## config.mk

```make
export PLATFORM = ihp-sg13g2
export DESIGN_NAME = syscall_unit
export DESIGN_NICKNAME = d
export VERILOG_FILES = /design/src/rtl/syscall_unit.sv
export SDC_FILE = /design/constraint.sdc
export NUM_CORES = 1
export LEC_CHECK = 0
export ABC_AREA = 1
export BUFFER_PORTS_ARGS = -buffer_cell sg13g2_buf_2
export CAP_MARGIN = 15
export CORE_AREA = 20 20 177 180
export CTS_CLUSTER_SIZE = 7
export DETAILED_ROUTE_END_ITERATION = 8
export DIE_AREA = 0 0 197 200
export SLEW_MARGIN = 20
export SYNTH_ARGS = -nofsm -noshare
export SYNTH_HDL_FRONTEND = slang
export SYNTH_SLANG_ARGS = --single-unit
```

## constraint.sdc

```tcl
create_clock -name clk -period 3.7 [get_ports clk]
set_input_delay 0 -clock clk [delete_from_list [all_inputs] [get_ports clk]]
set_output_delay 0 -clock clk [all_outputs]
set_load 0.03 [all_outputs]
```

## src/rtl/syscall_unit.sv

```systemverilog
// syscall_unit: responds to the controller's syscall strobe in the
// single-cycle MIPS datapath. Halts on HALT_CODE, latches $a0 for the
// seven-segment display on PRINT_CODE, counts accepted syscalls and
// cycles in which the PC advanced.
//
// Build option: define SYSCALL_PAUSE_EN to hold the CPU after every
// non-halt syscall until the operator pulses go. Without it the PAUSE
// and RESUME states are unreachable, paused is tied low and go is unused.
//
// state  | meaning
// -------+-----------------------------------------------------------
// RUN    | normal execution, the only state that accepts a syscall
// PAUSE  | PC held, waiting for the operator go pulse
// RESUME | one cycle, PC steps past the syscall, syscall ignored
// HALT   | terminal, PC held until rst

module syscall_unit #(
  parameter int          CNT_W      = 16,
  parameter logic [31:0] HALT_CODE  = 32'd10,
  parameter logic [31:0] PRINT_CODE = 32'd1
) (
  input  logic             clk,
  input  logic             rst,
  input  logic             syscall,
  input  logic [31:0]      v0,
  input  logic [31:0]      a0,
  input  logic             go,
  output logic             pc_stall,
  output logic             halted,
  output logic             paused,
  output logic [31:0]      disp_data,
  output logic             disp_valid,
  output logic [CNT_W-1:0] sys_count,
  output logic [31:0]      cycle_count
);

  typedef enum logic [1:0] {
    S_RUN    = 2'd0,
    S_PAUSE  = 2'd1,
    S_RESUME = 2'd2,
    S_HALT   = 2'd3
  } state_e;

  state_e           state_q;
  logic             halted_q;
  logic             paused_q;
  logic [31:0]      disp_data_q;
  logic             disp_valid_q;
  logic [CNT_W-1:0] sys_cnt_q;
  logic [CNT_W-1:0] sys_cnt_d;
  logic [31:0]      cycle_cnt_q;
  logic [31:0]      cycle_cnt_d;

  logic accept;
  logic is_halt;
  logic is_print;
  logic pause_elig;

  assign accept   = (state_q == S_RUN) & syscall;
  assign is_halt  = (v0 == HALT_CODE);
  assign is_print = (v0 == PRINT_CODE);

`ifdef SYSCALL_PAUSE_EN
  assign pause_elig = ~is_halt;
`else
  logic unused_go;
  assign pause_elig = 1'b0;
  assign unused_go  = go;
`endif

  // Zero-latency stall so a halting or pausing syscall keeps the PC on itself
  assign pc_stall = (state_q == S_PAUSE) | (state_q == S_HALT) |
                    (accept & (is_halt | pause_elig));

  // Next values of the two counters: saturating syscall count, wrapping cycle count
  always_comb begin
    sys_cnt_d   = sys_cnt_q;
    cycle_cnt_d = cycle_cnt_q;
    if (accept && (sys_cnt_q != {CNT_W{1'b1}}))
      sys_cnt_d = sys_cnt_q + {{(CNT_W-1){1'b0}}, 1'b1};
    if (!pc_stall)
      cycle_cnt_d = cycle_cnt_q + 32'd1;
  end

  // Counter registers
  always_ff @(posedge clk) begin
    if (rst) begin
      sys_cnt_q   <= '0;
      cycle_cnt_q <= '0;
    end else begin
      sys_cnt_q   <= sys_cnt_d;
      cycle_cnt_q <= cycle_cnt_d;
    end
  end

  // Syscall FSM with registered status and display outputs
  always_ff @(posedge clk) begin
    if (rst) begin
      state_q      <= S_RUN;
      halted_q     <= 1'b0;
      paused_q     <= 1'b0;
      disp_data_q  <= '0;
      disp_valid_q <= 1'b0;
    end else begin
      disp_valid_q <= 1'b0;
      case (state_q)
        S_RUN: begin
          if (syscall) begin
            if (is_halt) begin
              state_q  <= S_HALT;
              halted_q <= 1'b1;
            end else begin
              if (is_print) begin
                disp_data_q  <= a0;
                disp_valid_q <= 1'b1;
              end
`ifdef SYSCALL_PAUSE_EN
              state_q  <= S_PAUSE;
              paused_q <= 1'b1;
`endif
            end
          end
        end
`ifdef SYSCALL_PAUSE_EN
        S_PAUSE: begin
          if (go) begin
            state_q  <= S_RESUME;
            paused_q <= 1'b0;
          end
        end
        // syscall is still high for the stalled instruction; ignore it here
        S_RESUME: state_q <= S_RUN;
`endif
        S_HALT: state_q <= S_HALT;
        default: begin
          state_q  <= S_RUN;
          paused_q <= 1'b0;
        end
      endcase
    end
  end

  assign halted      = halted_q;
  assign paused      = paused_q;
  assign disp_data   = disp_data_q;
  assign disp_valid  = disp_valid_q;
  assign sys_count   = sys_cnt_q;
  assign cycle_count = cycle_cnt_q;

endmodule

```

==> flow_metrics.py, run 1 <==
metrics = {
    "drt": {
        "wirelength_mm": 16.8,
        "wl_per_cell_um": 21.5,
        "drc": 0,
        "ant_nets": 0,
        "dr.pass1.iters": 4,
        "drtIter0Drc": 103,
        "via_per_inst": 4.74,
        "vias": 3716,
    },
    "setup_path": {
        "crit_chain": "dlygate4sd3_1, buf_2, nand3b_1, dlygate4sd3_1, nor4_1, dlygate4sd3_1, nand2_1, inv_1, buf_1, buf_1, o21ai_1, a21oi_1",
        "startpoint_type": "input port",
        "critical_path.most_common_cell": "dlygate4sd3_1",
        "critical_path_class": "input port to register",
        "critical_path_required_ns": 3.86,
        "crit_slowest_cell": "dlygate4sd3_1",
        "endpoint_kind": "register",
        "crit_fanout": 8,
        "path_buf_inv": 7,
        "crit_family": "buffers and inverters",
        "critPathArrivalTime_ns": 2.21,
        "max_stage_delay_ns": 0.41,
    },
    "global_routing": {
        "grt_pass1_wl_mm": 25.8,
        "grtUsagemetal3_pct": 9.69,
        "grt_pass1_vias": 3930,
        "metal4_usage_pct": 0.103,
        "use_metal2_pct": 14.2,
        "grt_antenna_before_repair": 0,
        "gr-usage-all-layers_pct": 5.87,
        "busiest_layer": "Metal2",
        "grt_start_max_net_pins": 17,
        "grt-ovfl-total": 0,
    },
    "layout": {
        "final_nets": 841,
        "drive_above_1_share_pct": 23.9,
        "n_antenna_cell": 0,
        "syn2layout_area_growth_pct": 46.5,
        "fin_cells": 784,
    },
    "floorplan": {
        "core.rowCount": 41,
        "die_w_um": 197,
        "start_util_pct": 30.0,
        "fp.dieArea_sq_um": 39400,
        "pin_count": 152,
        "nWellTaps": 0,
        "fp.dieH_um": 200,
        "core-area_sq_um": 24300,
    },
    "timing": {
        "tightest_slew_ns": 0.453,
        "min_period_ns": 2.05,
        "period_share_pct": 55.3,
        "max_clock_freq_mhz": 489,
        "maxSlewViolCount": 0,
        "setup_violations": 0,
        "hold_viol_final": 0,
        "drv_fanout": 1,
        "clock_skew_ns": 0.0105,
        "relSlewSlack_pct": 81.9,
        "worst_slack_ns": 1.65,
        "setup_tns_ns": 0,
        "rsz0062_at_grt": "no",
    },
    "synth": {
        "synth_cell_types": 26,
        "synth_most_common_cell": "inv_1",
        "yosys-top-cells-area": "dfrbpq_1, inv_1, nor2_1",
        "seq_area_frac_synth_pct": 55.8,
        "yosys.area.top_type": "dfrbpq_1",
        "synth_seq_cells": 83,
        "synth_top_cell_area_share_pct": 55.8,
        "synth_area_per_cell_sq_um": 15.1,
        "synthCells": 483,
        "synth_compound_area_share_pct": 10.6,
        "synth_comb_area_leader": "simple AND/OR/NAND/NOR gates",
        "synthMuxAreaShare_pct": 0,
        "ys_top_cells_by_count": "inv_1, dfrbpq_1, nor2_1, a21oi_1, nand2_1",
        "syn-cell-area_sq_um": 7280,
        "synthSimpleGateAreaFrac_pct": 24.7,
        "yosys_warnings": 1,
        "synth-main-ff-cell": "dfrbpq_1",
        "synthXorXnorAreaFrac_pct": 0.199,
    },
    "clock_tree": {
        "cts_sinks": 83,
        "h-tree-depth": 4,
        "cts_setup_buffers": 0,
        "root_buffer": "buf_8",
        "tritoncts": "built",
        "cts_buffers": 17,
        "clkSlewWorstSetupHoldPaths_ns": 0.03,
        "clk_latency_ns": 0.30,
        "clockBufferDepth": 2,
    },
    "placed_design": {
        "gp_congestion": 0.565,
        "dpl.cell_count": 718,
        "pre_cts_ws_ns": 1.79,
        "io_buffers": 149,
        "dp_hpwl_mm": 13.2,
    },
    "run_status": {
        "failed_checks": "max-fanout violations",
        "status": "finished with violations",
    },
    "worst_hold_path": {
        "hp-class": "input port to register",
    },
    "run": {
        "maxCapViolations": 0,
    },
    "power": {
        "p_leak_nw": 908,
        "p_per_area_nw_per_um2": 213,
        "irDropWorstVdd_mv": 3.06,
        "total_power_mw": 2.27,
    },
}
==> repair_timing <==
item | in CTS | in global routing
resized for setup | 0 | 0
hold endpoints to repair | 38 | 0
hold buffers | 36 | 0
==> registers in the layout, indices dropped and copies added (netlist names) <==
| name | cells |
|---|---|
| cycle_count | 32 |
| halted | 1 |
| state_q | 1 |
| disp_data | 32 |
| disp_valid | 1 |
| sys_count | 16 |
==> routing by layer <==
metal,part of all wire [%],wire (um)
Metal2,54,9050
Metal3,45,7530
Metal4,1.4,244
Metal5,0,0
==> metrics by stage <==
| stage | hold slack, ns | instance area, sq um | utilization [%] |
|---|---|---|---|
| 2_1_floorplan | 0.0995 | 7880 | - |
| 3_3_place_gp | 0.164 | 9260 | 38.2 |
| 3_5_place_dp | 0.165 | 9260 | 38.2 |
| 4_1_cts | 0.0199 | 10700 | 44.0 |
| 5_1_grt | 0.0541 | 10700 | 44.0 |
| 6_report | 0.0395 | 10700 | 44.0 |
==> cells by family (layout without fill, tap and decap cells) <==
family	Yosys count	in the layout
simple gates	205	205
buf+inv	107	326
compound gates	85	85
flops	83	83
other cells	2	84
xor+xnor	1	1
==> power breakdown <==
part           total, mW  internal, mW  switching [mW]
clock network      0.957         0.657           0.299
registers           1.22          1.22         0.00272
logic             0.0889        0.0469          0.0420
total               2.27          1.92           0.344
==> final timing paths <==
| kind | start | end | slack [ns] | cells after the start |
|---|---|---|---|---|
| worst max-delay path | v0[0] | disp_data[17] | 1.65 | 12 |
| worst min-delay path | syscall | sys_count[15] | 0.04 | 5 |
| worst max register to register | sys_count[0] | sys_count[8] | 1.79 | 15 |
| worst min register to register | cycle_count[28] | cycle_count[28] | 0.30 | 2 |
==> cell usage in the layout (no fill, tap or decap), drive strengths merged, types with 8 or more instances in the layout <==
master / n
nand4: 8
inv: 104
nor3: 48
nand3: 9
buf: 186
o21ai: 37
tiehi: 83
dfrbpq: 83
a21oi: 48
dlygate4sd3: 36
nor2: 67
nand2: 50
==> worst min-delay path: stages <==
cell and delay (ns):
buf_2 0.06, nand2_1 0.04, inv_1 0.07, nand3_1 0.07, a21oi_1 0.05
==> final cells by class <==
cell class	count	area, sq um
clock inverters	13	70.8
fillers	1499	13600
flip-flops and latches	83	4070
clock buffers	17	749
repair buffers	205	2080
tie cells	84	610
multi-input cells	291	2580
inverters	91	504
Note: power is estimated with default switching activity, not from simulation.
==> run 2: changes to the inputs <==
--- a/config.mk
+++ b/config.mk
@@ -5,13 +5,13 @@
 export SDC_FILE = /design/constraint.sdc
 export NUM_CORES = 1
 export LEC_CHECK = 0
-export ABC_AREA = 1
+export ABC_AREA = 0
 export BUFFER_PORTS_ARGS = -buffer_cell sg13g2_buf_2
 export CAP_MARGIN = 15
-export CORE_AREA = 20 20 177 180
+export CORE_AREA = 20 20 185 188
 export CTS_CLUSTER_SIZE = 7
 export DETAILED_ROUTE_END_ITERATION = 8
-export DIE_AREA = 0 0 197 200
+export DIE_AREA = 0 0 205 208
 export SLEW_MARGIN = 20
 export SYNTH_ARGS = -nofsm -noshare
 export SYNTH_HDL_FRONTEND = slang
==> constraint.sdc (replaced) <==
create_clock -name clk -period 1.71 [get_ports clk]
set_input_delay 0 -clock clk [delete_from_list [all_inputs] [get_ports clk]]
set_output_delay 0 -clock clk [all_outputs]
set_load 0.03 [all_outputs]
==> run 2 against run 1 <==
The run still ends with max-fanout violations unresolved. Die area increased by 8.2%. Sequential power grew 120%. Register-to-register slack got worse by 1.7 ns. Worst hold slack worse by 0.0074 ns.
==> flow_metrics.py, run 2 <==
metrics = {
    "run_status": {
        "status": "finished with violations",
        "failed_checks": "max-fanout violations",
    },
    "synth": {
        "syn-cell-area_sq_um": 8050,
        "synth_top_cell_area_share_pct": 50.5,
        "synth-main-ff-cell": "dfrbpq_1",
        "yosys-top-cells-area": "dfrbpq_1, a21oi_1, nand2_1",
        "synth_area_per_cell_sq_um": 16.8,
        "synth_seq_cells": 83,
        "yosys.area.top_type": "dfrbpq_1",
        "ys_top_cells_by_count": "dfrbpq_1, a21oi_1, nand2_1, nand2b_1, nor2_1",
        "yosys_warnings": 1,
        "seq_area_frac_synth_pct": 50.5,
        "synth_cell_types": 31,
        "synth_most_common_cell": "dfrbpq_1",
        "synthCells": 478,
    },
    "layout": {
        "final_cell_mix": "buf_2, dfrbpq_1, tiehi",
        "multi_input_area_sq_um": 3470,
        "fin_cells": 790,
        "fill_cells": 1628,
        "syn2layout_area_growth_pct": 41.8,
        "drive_above_1_share_pct": 23.9,
        "final_nets": 847,
        "final_common_cell": "buf_2",
        "n_antenna_cell": 0,
        "final_cell_area_sq_um": 11400,
        "utilization_pct": 42.7,
        "seqCellArea_sq_um": 4070,
    },
    "clock_tree": {
        "h-tree-depth": 4,
        "root_buffer": "buf_8",
        "cts_sinks": 83,
        "tritoncts": "built",
        "cts_buffers": 17,
        "clockBufferDepth": 2,
        "clkSlewWorstSetupHoldPaths_ns": 0.03,
        "clk_latency_ns": 0.30,
    },
    "power": {
        "total_power_mw": 4.91,
        "irDropWorstVdd_mv": 6.98,
        "p_per_area_nw_per_um2": 430,
        "p_leak_nw": 1030,
    },
    "placed_design": {
        "io_buffers": 149,
        "placed_area_sq_um": 9990,
        "dp_hpwl_mm": 13.7,
        "dpl.cell_count": 723,
        "gp_congestion": 0.605,
    },
    "floorplan": {
        "fp.dieArea_sq_um": 42600,
        "start_util_pct": 30.1,
        "nWellTaps": 0,
        "core.rowCount": 43,
        "die_w_um": 205,
        "core-area_sq_um": 26800,
        "fp.dieH_um": 208,
        "pin_count": 152,
    },
    "global_routing": {
        "grt_antenna_before_repair": 0,
        "grt_pass1_wl_mm": 27.2,
        "grt_start_max_net_pins": 17,
        "grt_pass1_vias": 4199,
        "grt-ovfl-total": 0,
        "gr-usage-all-layers_pct": 5.60,
    },
    "setup_path": {
        "ff2ff_path_depth": 9,
        "crit_start": "state_q[0]",
        "critical_path_required_ns": 1.90,
        "endpoint_kind": "register",
        "path_buf_inv": 4,
        "reg2reg_from": "state_q[0]",
        "critical_path.most_common_cell": "buf_8",
        "crit_fanout": 8,
        "cp.depth": 9,
        "critical_path_class": "register to register",
        "ff2ff_setup_slack_ns": 0.11,
        "r2r_end": "disp_data[7]",
        "crit_slowest_cell": "dlygate4sd3_1",
        "crit_family": "buffers and inverters",
        "cp-endpoint": "disp_data[7]",
        "startpoint_type": "register",
        "critPathArrivalTime_ns": 1.79,
        "crit_chain": "nor2b_2, nand3b_1, nor4_2, buf_8, buf_8, buf_1, nand2b_1, a21oi_1, dlygate4sd3_1",
        "max_stage_delay_ns": 0.39,
    },
    "drt": {
        "highest_layer": "Metal4",
        "metal4_length_um": 163,
        "route.metal3.wl_mm": 8.04,
        "drc": 0,
        "via_per_inst": 5.15,
        "drtIter0Drc": 151,
        "metal2Wirelength_mm": 9.60,
        "ant_nets": 0,
        "wl_per_cell_um": 22.5,
        "wirelength_mm": 17.8,
        "dr.pass1.iters": 4,
        "vias": 4065,
    },
    "worst_hold_path": {
        "hp-class": "input port to register",
    },
    "timing": {
        "hold_viol_final": 0,
        "setup_tns_ns": 0,
        "setup_violations": 0,
        "min_period_ns": 1.60,
        "tightest_slew_ns": 0.384,
        "drv_fanout": 1,
        "period_share_pct": 93.6,
        "max_clock_freq_mhz": 625,
        "maxSlewViolCount": 0,
        "clock_skew_ns": 0.00827,
        "rsz0062_at_grt": "no",
        "relSlewSlack_pct": 84.7,
    },
    "run": {
        "maxCapViolations": 0,
    },
}
## run 2: cell types whose count changed after synthesis, sizes merged, moves of 11 or more
cell / delta
nor2: -34
buf: +20
nand2b: +33
mux2: +14
nor2b: +12
nor3: -29
a21oi: +11
o21ai: -16
or3: +13
inv: -77
## run 2: layout make-up
cell class                 instances  area share [%]
timing repair buffer             236            20.8
clock inverter                    13           0.620
multi-input combinational        343            30.4
inverter                          14           0.668
sequential                        83            35.6
tie                               84            5.34
clock buffer                      17            6.56
## run 2: worst min path at each step
stage	slack [ns]	depth (start not counted)	from	endpoint
detailed placement	0.18	3	a0[6]	disp_data[6]
floorplan	0.11	2	a0[0]	disp_data[0]
finish	0.03	5	v0[1]	disp_data[23]
CTS	0.002	5	v0[1]	disp_data[22]
global placement	0.17	3	a0[14]	disp_data[14]
global route	0.04	5	v0[1]	disp_data[23]
## run 2: stage by stage
stage	hold WS, ns	worst slack, ns
2_1_floorplan	0.106	0.308
3_3_place_gp	0.170	0.214
3_5_place_dp	0.176	0.203
4_1_cts	0.00153	0.0533
5_1_grt	0.0375	0.00312
6_report	0.0320	0.110
## run 2: kinds of logic (layout without fill, tap and decap cells)
| group | after synthesis | in the layout | synth area share (%) |
|---|---|---|---|
| AOI/OAI and AO/OA | 81 | 81 | 9.40 |
| other | 2 | 84 | 0.180 |
| and+or+nand+nor | 239 | 239 | 28.8 |
| DFF | 83 | 83 | 50.5 |
| buffers and inverters | 50 | 280 | 6.31 |
| xor gates and xnor gates | 9 | 9 | 1.62 |
| muxes | 14 | 14 | 3.16 |
## run 2: tightest hold or removal path, delay by kind of cell
family | cells | cell delay [ns]
buf+inv | 2 | 0.14
simple gates | 2 | 0.08
compound gates | 1 | 0.06
## run 2: layer usage
metal | up-vias | global-route usage [%]
Metal1 | 2251 | -
Metal2 | 1773 | 13.7
Metal3 | 41 | 9.24
Metal4 | 0 | 0
Metal5 | - | 0
## run 2: where the power goes
group          switching (mW)  internal [mW]
clock network           0.646           1.42
logic                  0.0913          0.102
registers             0.00641           2.64
total                   0.744           4.16
## run 2: timing repair
item                                   in CTS  in global routing
gates resized for setup                     0                  1
setup endpoints to repair                   0                  3
endpoints found under the hold margin      36                  0
hold buffers                               37                  0
setup buffers                               0                  0
